## config.mk

```make
export PLATFORM = asap7
export DESIGN_NAME = seq_multiplier
export DESIGN_NICKNAME = d
export VERILOG_FILES = /design/src/rtl/mul_pkg.sv /design/src/rtl/mul_pp_row.sv /design/src/rtl/seq_multiplier.sv
export SDC_FILE = /design/constraint.sdc
export NUM_CORES = 1
export LEC_CHECK = 0
export ABC_AREA = 1
export ABC_CLOCK_PERIOD_IN_PS = 1054
export BUFFER_PORTS_ARGS = -buffer_cell BUFx3_ASAP7_75t_R
export CELL_PAD_IN_SITES_DETAIL_PLACEMENT = 2
export CELL_PAD_IN_SITES_GLOBAL_PLACEMENT = 2
export CORE_MARGIN = 3
export CORE_UTILIZATION = 41
export CORNER = WC
export DETAILED_ROUTE_END_ITERATION = 6
export GPL_ROUTABILITY_DRIVEN = 0
export PLACE_DENSITY_LB_ADDON = 0.1
export SYNTH_ARGS = -nofsm -noshare
export SYNTH_HDL_FRONTEND = slang
export SYNTH_SLANG_ARGS = --single-unit
```

## constraint.sdc

```tcl
# times in ps, capacitances in fF
create_clock -name clk -period 1054 [get_ports clk]
set_clock_uncertainty 20 [all_clocks]
set_input_delay 105.4 -clock clk [delete_from_list [all_inputs] [get_ports clk]]
set_output_delay 105.4 -clock clk [all_outputs]
set_load 2 [all_outputs]
```

## src/rtl/mul_pkg.sv

```systemverilog
`default_nettype none
// ============================================================================
// Module   : mul_pkg
// Purpose  : Shared FSM state type and counter sizing for seq_multiplier.
// Revision : 1.0  initial release
// ============================================================================
package mul_pkg;

  typedef enum logic [1:0] {
    IDLE = 2'd0,
    BUSY = 2'd1,
    DONE = 2'd2
  } state_t;

  // Iteration counter wide enough to hold the step count itself.
  function automatic int cnt_width(input int width, input int bpc);
    return $clog2(width / bpc) + 1;
  endfunction

endpackage
`default_nettype wire

```

## src/rtl/mul_pp_row.sv

```systemverilog
`default_nettype none
// ============================================================================
// Module   : mul_pp_row
// Purpose  : Partial product of an unsigned multiplicand and a short slice.
// Revision : 1.0  initial release
// ============================================================================
module mul_pp_row #(
  parameter int WIDTH          = 8,
  parameter int BITS_PER_CYCLE = 1
) (
  input  logic [WIDTH-1:0]                i_a,
  input  logic [BITS_PER_CYCLE-1:0]       i_slice,
  output logic [WIDTH+BITS_PER_CYCLE-1:0] o_pp
);

  if (BITS_PER_CYCLE == 1) begin : g_radix2
    assign o_pp = i_slice[0] ? {1'b0, i_a} : '0;
  end else begin : g_radix4
    logic [WIDTH+BITS_PER_CYCLE-1:0] w_a_ext;
    logic [WIDTH+BITS_PER_CYCLE-1:0] w_s_ext;

    assign w_a_ext = {{BITS_PER_CYCLE{1'b0}}, i_a};
    assign w_s_ext = {{WIDTH{1'b0}}, i_slice};
    assign o_pp    = w_a_ext * w_s_ext;
  end

endmodule
`default_nettype wire

```

## src/rtl/seq_multiplier.sv

```systemverilog
`default_nettype none
// ============================================================================
// Module   : seq_multiplier
// Purpose  : Fixed-latency shift-add multiplier, signed or unsigned, radix 2/4.
// Revision : 1.0  initial release
// ============================================================================
module seq_multiplier
  import mul_pkg::*;
#(
  parameter int WIDTH          = 8,
  parameter int BITS_PER_CYCLE = 1
) (
  input  logic                 clk,
  input  logic                 rst_n,
  input  logic                 in_valid,
  output logic                 in_ready,
  input  logic [WIDTH-1:0]     A,
  input  logic [WIDTH-1:0]     B,
  input  logic                 signed_mode,
  output logic                 out_valid,
  input  logic                 out_ready,
  output logic [2*WIDTH-1:0]   P
);

  localparam int c_steps = WIDTH / BITS_PER_CYCLE;
  localparam int c_cnt_w = cnt_width(WIDTH, BITS_PER_CYCLE);
  localparam int c_acc_w = 2 * WIDTH + 1;
  localparam int c_pp_w  = WIDTH + BITS_PER_CYCLE;

  state_t                r_state;
  state_t                w_state_next;
  logic                  w_load;
  logic                  w_step;
  logic                  w_last;

  logic [WIDTH-1:0]      r_a_mag;
  logic [WIDTH-1:0]      r_b_mag;
  logic                  r_neg;
  logic [c_acc_w-1:0]    r_acc;
  logic [c_cnt_w-1:0]    r_cnt;
  logic [2*WIDTH-1:0]    r_p;

  logic [WIDTH-1:0]      w_a_mag;
  logic [WIDTH-1:0]      w_b_mag;
  logic [c_pp_w-1:0]     w_pp;
  logic [c_acc_w-1:0]    w_pp_ext;
  logic [c_cnt_w:0]      w_shamt;
  logic [c_acc_w-1:0]    w_acc_next;
  logic [2*WIDTH-1:0]    w_prod;
  logic [2*WIDTH-1:0]    w_p_final;

  assign w_last = (r_cnt == c_cnt_w'(c_steps - 1));

  always_ff @(posedge clk or negedge rst_n) begin
    if (!rst_n) r_state <= IDLE;
    else        r_state <= w_state_next;
  end

  always_comb begin
    w_state_next = r_state;
    case (r_state)
      IDLE:    if (in_valid)  w_state_next = BUSY;
      BUSY:    if (w_last)    w_state_next = DONE;
      DONE:    if (out_ready) w_state_next = IDLE;
      default:                w_state_next = IDLE;
    endcase
  end

  always_comb begin
    in_ready  = (r_state == IDLE);
    out_valid = (r_state == DONE);
    w_load    = (r_state == IDLE) && in_valid;
    w_step    = (r_state == BUSY);
  end

  // -2^(WIDTH-1) maps onto itself, which is its correct unsigned magnitude.
  assign w_a_mag = (signed_mode && A[WIDTH-1]) ? (~A + WIDTH'(1)) : A;
  assign w_b_mag = (signed_mode && B[WIDTH-1]) ? (~B + WIDTH'(1)) : B;

  mul_pp_row #(
    .WIDTH          (WIDTH),
    .BITS_PER_CYCLE (BITS_PER_CYCLE)
  ) u_pp_row (
    .i_a     (r_a_mag),
    .i_slice (r_b_mag[BITS_PER_CYCLE-1:0]),
    .o_pp    (w_pp)
  );

  assign w_pp_ext   = {{(c_acc_w - c_pp_w){1'b0}}, w_pp};
  assign w_shamt    = (BITS_PER_CYCLE == 2) ? {r_cnt, 1'b0} : {1'b0, r_cnt};
  assign w_acc_next = r_acc + (w_pp_ext << w_shamt);
  assign w_prod     = w_acc_next[2*WIDTH-1:0];
  assign w_p_final  = r_neg ? -w_prod : w_prod;

  always_ff @(posedge clk or negedge rst_n) begin
    if (!rst_n) begin
      r_a_mag <= '0;
      r_b_mag <= '0;
      r_neg   <= 1'b0;
      r_acc   <= '0;
      r_cnt   <= '0;
      r_p     <= '0;
    end else if (w_load) begin
      r_a_mag <= w_a_mag;
      r_b_mag <= w_b_mag;
      r_neg   <= signed_mode && (A[WIDTH-1] ^ B[WIDTH-1]);
      r_acc   <= '0;
      r_cnt   <= '0;
    end else if (w_step) begin
      r_acc   <= w_acc_next;
      r_b_mag <= r_b_mag >> BITS_PER_CYCLE;
      r_cnt   <= r_cnt + c_cnt_w'(1);
      if (w_last) r_p <= w_p_final;
    end
  end

  assign P = r_p;

endmodule
`default_nettype wire
```

==> results of run 1 <==
==> placed cells by master, fill, tap and decap left out <==
| cell | n |
|---|---|
| XOR2x2 | 37 |
| NAND3x2 | 2 |
| OR3x1 | 4 |
| MAJx2 | 2 |
| AO221x1 | 1 |
| XNOR2x1 | 1 |
| NOR2x1 | 78 |
| INVx2 | 1 |
| BUFx3 | 38 |
| OA21x2 | 4 |
| AO32x1 | 24 |
| BUFx2 | 11 |
| TIEHIx1 | 55 |
| XOR2x1 | 1 |
| AND3x1 | 13 |
| NOR3x1 | 7 |
| NOR2x2 | 3 |
| AND2x4 | 1 |
| OR2x2 | 1 |
| BUFx4 | 5 |
| INVx11 | 1 |
| FAx1 | 1 |
| OAI21x1 | 59 |
| AO21x1 | 37 |
| INVx1 | 97 |
| INVx3 | 1 |
| NAND3x1 | 17 |
| NOR3x2 | 1 |
| NAND2x1 | 43 |
| INVx4 | 3 |
| DFFASRHQNx1 | 55 |
| AOI21x1 | 43 |
| AND2x2 | 17 |
| AO21x2 | 2 |
| OR4x1 | 3 |
| OAI22x1 | 6 |
| NAND2x2 | 2 |
| XNOR2x2 | 6 |
==> state kept, by name (all words and copies together) (netlist names) <==
name,count
r_acc,16
r_neg,1
r_a_mag,8
r_cnt,4
r_b_mag,8
r_state,2
P,16
==> cell families (layout without fill, tap and decap cells) <==
family,count (synthesis),in the layout
xor+xnor,45,45
other cells,1,55
fa+ha+maj,3,3
buf+inv,139,157
compound gates,176,176
flops,55,55
simple gates,192,192
==> metrics by stage <==
step,hold WS [ps],util [%],setup WS [ps],instance area (um^2)
after floorplan,57.2,-,230,78.1
after global placement,65.0,45.6,144,81.8
after detailed placement,65.5,45.6,127,81.8
after CTS,6.88,46.0,122,82.4
after global routing,2.48,46.0,86.1,82.4
final,4.63,46.0,126,82.4
==> routing by layer <==
layer  wire, um  vias to the layer above
M4          140                       19
M3          965                      171
M5           24                        0
M6            0                        0
M7            0                        -
M2          686                     3100
M1            -                     2056
==> area by class of cell <==
| type | count | area (um^2) | share of cell area, % |
|---|---|---|---|
| multi-input combinational | 416 | 46.8 | 56.8 |
| tap | 98 | 2.86 | 3.47 |
| tie | 55 | 2.41 | 2.92 |
| clock buffer | 6 | 0.583 | 0.708 |
| clock inverter | 1 | 0.0729 | 0.0885 |
| sequential | 55 | 20.8 | 25.3 |
| inverter | 102 | 4.75 | 5.77 |
| timing repair buffer | 48 | 4.05 | 4.92 |
==> final timing paths <==
path | from | to | slack [ps] | cells past startpoint
max | r_cnt[0] | P[11] | 126 | 16
min | rst_n | P[8] | 5 | 1
max reg2reg | r_cnt[0] | P[11] | 126 | 16
min reg2reg | P[1] | P[1] | 65 | 1
max in group asynchronous | rst_n | r_cnt[1] | 825 | 2
min in group clk | A[0] | r_a_mag[0] | 24 | 2
==> critical path: stages, from the launching register on <==
cell	delay, ps
DFFASRHQNx1	174
OAI21x1	56
NAND3x1	73
NOR2x1	41
INVx1	29
FAx1	107
INVx1	27
AND2x2	42
OAI21x1	19
AOI21x1	28
NAND2x1	42
NOR2x2	29
AOI21x1	45
NOR3x2	49
NAND3x2	46
XOR2x1	42
AO21x2	32
==> reports/metrics.yaml, run 1 <==
result_of_the_run: "finished, final reports clean"
diodes: 0
end_kind: "register"
ys_seq_area_share_pct: 27.5
yosys_register_bits: 55
grt_pass1_wl_mm: 2.85
start_util_pct: 42.2
cts_post_setup_buffers_inserted: 0
critical_path_arrival_ps: 971
synth_compound_gate_area_share_pct: 25.8
synth_comb_area_leader: "compound AO/OA/AOI/OAI gates"
ant_nets: 0
fin_crit_sh_pct: 88.1
timing_worst_slew_pin_value_ps: 252
hold_class: "in2async"
via_count_of_the_first_global_routing_pass: 5379
synth_top_area_share_pct: 27.5
grt.m2_usage_pct: 11.6
route.vias.total: 5346
mappedNetlistArea_um2: 75.7
largest_net_degree_at_the_start_of_global_routing: 31
numPortBuffers: 38
grt_util_m3_pct: 12.9
avgViaCountPerCell: 6.85
globalRoute.busiestLayer: "M3"
final_layout_size_suffix_gt1_share_pct: 20.2
postSynthCellCount: 611
synth_xor_xnor_area_share_pct: 9.57
i_o_pins: 39
clkTransAtPathRegs_ps: 45
dieWidth_um: 19.6
cts.path.max_buffers: 2
synthSimpleGateAreaFrac_pct: 25.8
timing.slew.headroom_pct: 21.2
max_clock_freq_ghz: 1.08
rsz0062_at_grt: "no"
post-route-drc-count: 0
cts_made_buffers: 5
setup_violations: 0
first_iter_violations: 83
rows: 49
synth.most_common_cell: "INVx1"
global_route_m4_usage_pct: 1.97
floorplan.die.height_um: 19.6
synth-warning-count: 1
firstDrtPassIters: 2
synth_top_flop_cell: "DFFASRHQNx1"
clock_latency_ps: 88
timing_max_transition_violations_final: 0
tritoncts: "built"
die-area_um2: 384
layout.nets: 705
startpoint_class_of_the_critical_path: "register"
layout.filler_cells: 1203
areaGrowthSynthToFinish_pct: 8.82
core_region_area_um2: 179
routed_wire_length_per_instance_um: 2.33
cts_root_buffer: "BUFx4"
post_synth_cell_types: 39
finalHoldViolCount: 0
fin_setup_tns_ps: 0
synth_top_cells_by_area: "DFFASRHQNx1 (28%), OAI21x1 (9.1%), NOR2x1 (9.0%), XOR2x2 (7.8%), AOI21x1 (6.6%)"
max_cap_viol_count: 0
drt_wl_total_mm: 1.82
yosysTopAreaCell: "DFFASRHQNx1"
synth_common_cells: "INVx1 (97), NOR2x1 (78), OAI21x1 (59)"
globalRouteOverflowTotal: 0
layout.cells.non_filler: 781
required_ps: 1096
cts.sink_count: 55
h-tree-depth: 2
synth-async-reset-ratio_pct: 100
synthesis.area_per_instance_um2: 0.124
peak_fanout_along_the_critical_path: 7
cts-resized-gates: 0
placed_instance_count: 774
adder_cell_area_share_of_the_yosys_netlist_pct: 0.616
post_cts_hold_buffer_count: 0
worst-setup-path-type: "reg2reg"
track_usage_pct: 5.72
fin_crit_ps: 928
post-dp-hpwl_mm: 1.53
Power of run 1 is not shown: default switching activity piles up to over one toggle a cycle in this logic, so the estimate is an artifact.
==> run 2, diff against run 1 <==
--- a/config.mk
+++ b/config.mk
@@ -11,11 +11,13 @@
 export CELL_PAD_IN_SITES_DETAIL_PLACEMENT = 2
 export CELL_PAD_IN_SITES_GLOBAL_PLACEMENT = 2
 export CORE_MARGIN = 3
-export CORE_UTILIZATION = 41
+export CORE_UTILIZATION = 40
 export CORNER = WC
 export DETAILED_ROUTE_END_ITERATION = 6
 export GPL_ROUTABILITY_DRIVEN = 0
-export PLACE_DENSITY_LB_ADDON = 0.1
+export PLACE_DENSITY_LB_ADDON = 0.12
 export SYNTH_ARGS = -nofsm -noshare
 export SYNTH_HDL_FRONTEND = slang
+export SYNTH_HIERARCHICAL = 1
+export SYNTH_MINIMUM_KEEP_SIZE = 0
 export SYNTH_SLANG_ARGS = --single-unit
==> run 2 against run 1 <==
- via count shrank 4.6%
- non-clock buffer count down 4
- critical path depth fell by 2
- register-to-register slack improved by 77 ps
- synthesized cell count increased by 0.16%
- die area up 0.99%
- worst hold slack better by 18 ps
- routed wire length is 6.7% lower
- utilization decreased by 0.96 points
- final area fell by 1.3%
- critical path type unchanged
- critical endpoint is now P[15]
==> reports/metrics.yaml, run 2 <==
hold_slack_ps: 22.9
mappedNetlistArea_um2: 74.9
end_kind: "register"
dieWidth_um: 19.7
synth-warning-count: 33
cts_made_buffers: 5
setup_violations: 0
i_o_pins: 39
rsz0062_at_grt: "no"
synth.most_common_cell: "INVx1"
result_of_the_run: "finished, final reports clean"
synth_common_cells: "INVx1 (98), NOR2x1 (64), NAND2x1 (58)"
hold_path.startpoint: "out_ready"
globalRouteOverflowTotal: 0
yosys_register_bits: 55
ys_seq_area_share_pct: 27.8
first_iter_violations: 63
max_clock_freq_ghz: 1.17
routed_wire_length_per_instance_um: 2.18
h-tree-depth: 2
areaGrowthSynthToFinish_pct: 8.52
largest_net_degree_at_the_start_of_global_routing: 31
layout.nets: 702
core_region_area_um2: 181
final_cell_mix: "INVx1 (98), NOR2x1 (64), NAND2x1 (58), DFFASRHQNx1 (55), TIEHIx1 (55)"
synth_top_flop_cell: "DFFASRHQNx1"
ant_nets: 0
max_cap_viol_count: 0
floorplan.die.height_um: 19.7
postSynthCellCount: 612
synth_top_cells_by_area: "DFFASRHQNx1 (28%), XOR2x2 (9.0%), OAI21x1 (8.1%), NOR2x1 (7.5%), NAND2x1 (6.8%)"
cts.path.max_buffers: 2
hold_class: "in2reg"
post_synth_cell_types: 37
timing.slew.headroom_pct: 25.9
synth-async-reset-ratio_pct: 100
post-route-drc-count: 0
fin_setup_tns_ps: 0
route.vias.total: 5099
startpoint_class_of_the_critical_path: "register"
cts.sink_count: 55
synthesis.area_per_instance_um2: 0.122
timing_max_transition_violations_final: 0
diodes: 0
worst_setup_path_startpoint: "r_cnt[0]"
worst-setup-path-type: "reg2reg"
cts-resized-gates: 0
tritoncts: "built"
via_count_of_the_first_global_routing_pass: 5140
peak_fanout_along_the_critical_path: 13
cts_root_buffer: "BUFx4"
yosysTopAreaCell: "DFFASRHQNx1"
post-dp-hpwl_mm: 1.40
numPortBuffers: 38
fin_crit_sh_pct: 80.8
power.density_nw_per_um2: 5900
required_ps: 1093
clock_latency_ps: 89
ir_drop_mv: 1.39
synth_top_area_share_pct: 27.8
die-area_um2: 388
grt_pass1_wl_mm: 2.67
final_common_cell: "INVx1"
finalHoldViolCount: 0
rows: 49
timing_worst_slew_pin_value_ps: 237
power_leakage_uw: 0.781
final_layout_size_suffix_gt1_share_pct: 22.8
drt_wl_total_mm: 1.70
worst_r2r_startpoint: "r_cnt[0]"
start_util_pct: 41.5
critical_path_arrival_ps: 891
fin_crit_ps: 852
firstDrtPassIters: 2
track_usage_pct: 5.30
dpl_cell_area_um2: 80.5
finish.instance_area_um2: 81.3
avgViaCountPerCell: 6.55
clkTransAtPathRegs_ps: 46
-- run 2: cell count changes in the layout (fill, tap and decap cells not counted), moves of 6 or more --
cell / before / now
NAND2x1: 43 / 58
AND2x2: 17 / 27
NOR3x1: 7 / 0
NAND3x1: 17 / 9
OAI21x1: 59 / 52
AO32x1: 24 / 14
NOR2x1: 78 / 64
AO21x1: 37 / 44
OA21x2: 4 / 10
-- run 2: where the power goes --
part	total [uW]	internal [uW]	switching (uW)
clock network	26.1	9.88	16.2
registers	103	81.2	21.9
logic	350	153	196
-- run 2: logic make-up after synthesis --
logic type	after synthesis	synth area share (%)
AND/OR/NAND/NOR	189	24.3
AO/OA/AOI/OAI	174	25.7
buffers and inverters	139	10.7
flip-flops	55	27.8
XOR/XNOR	52	11.2
other	2	0.117
adder cells (fa/ha/maj)	1	0.175
-- run 2: cell type report --
class	count	area [um^2]
fill	1217	99.4
multi-input combinational	416	46.0
sequential	55	20.8
inverter	103	4.64
timing repair buffer	44	3.76
tap	98	2.86
tie	56	2.45
clock buffer	6	0.685
clock inverter	1	0.117
-- run 2: critical path, cell delays in order, from the launching register on --
cell	delay, ps
DFFASRHQNx1	194
BUFx2	82
AND3x1	62
AND3x1	70
AOI21x1	37
XOR2x2	68
NOR2x2	27
NAND2x2	29
NOR2x2	27
NAND3x2	41
NOR3x2	36
NAND3x2	36
OAI21x1	21
XOR2x2	52
OAI21x1	18
-- run 2: path summary, 6_finish.rpt --
path                                   end  slack (ps)  cells after the start
worst max-delay path                 P[15]         202                     14
worst min-delay path            r_state[1]          23                      3
worst max register to register       P[15]         202                     14
worst min register to register  r_a_mag[3]          62                      1
max in group asynchronous         r_acc[3]         808                      3
min in group asynchronous        r_acc[11]          23                      2
-- run 2: per-layer routing --
| layer | part of all wire (%) | routed length, um | global-route usage [%] |
|---|---|---|---|
| M2 | 37 | 629 | 10.6 |
| M3 | 55 | 925 | 11.9 |
| M4 | 7.3 | 124 | 2.19 |
| M5 | 0.88 | 15 | 0.677 |
| M6 | 0 | 0 | 0 |
| M7 | 0 | 0 | 0 |
-- run 2: what timing repair did --
item	CTS	global route
setup buffers	0	0
hold buffers	1	0
hold endpoints to repair	2	0
-- run 2: stage by stage --
| stage | total power [uW] | setup slack [ps] | instances | utilization [%] |
|---|---|---|---|---|
| after detailed placement | 459 | 202 | 771 | 44.5 |
| after CTS | 485 | 195 | 779 | 45.0 |
| after global routing | 504 | 163 | 779 | 45.0 |
| after global placement | 454 | 215 | 771 | 44.5 |
| after floorplan | 429 | 348 | 666 | - |
| final | 480 | 202 | 779 | 45.0 |
No activity file was read; power rests on OpenSTA's default activity.
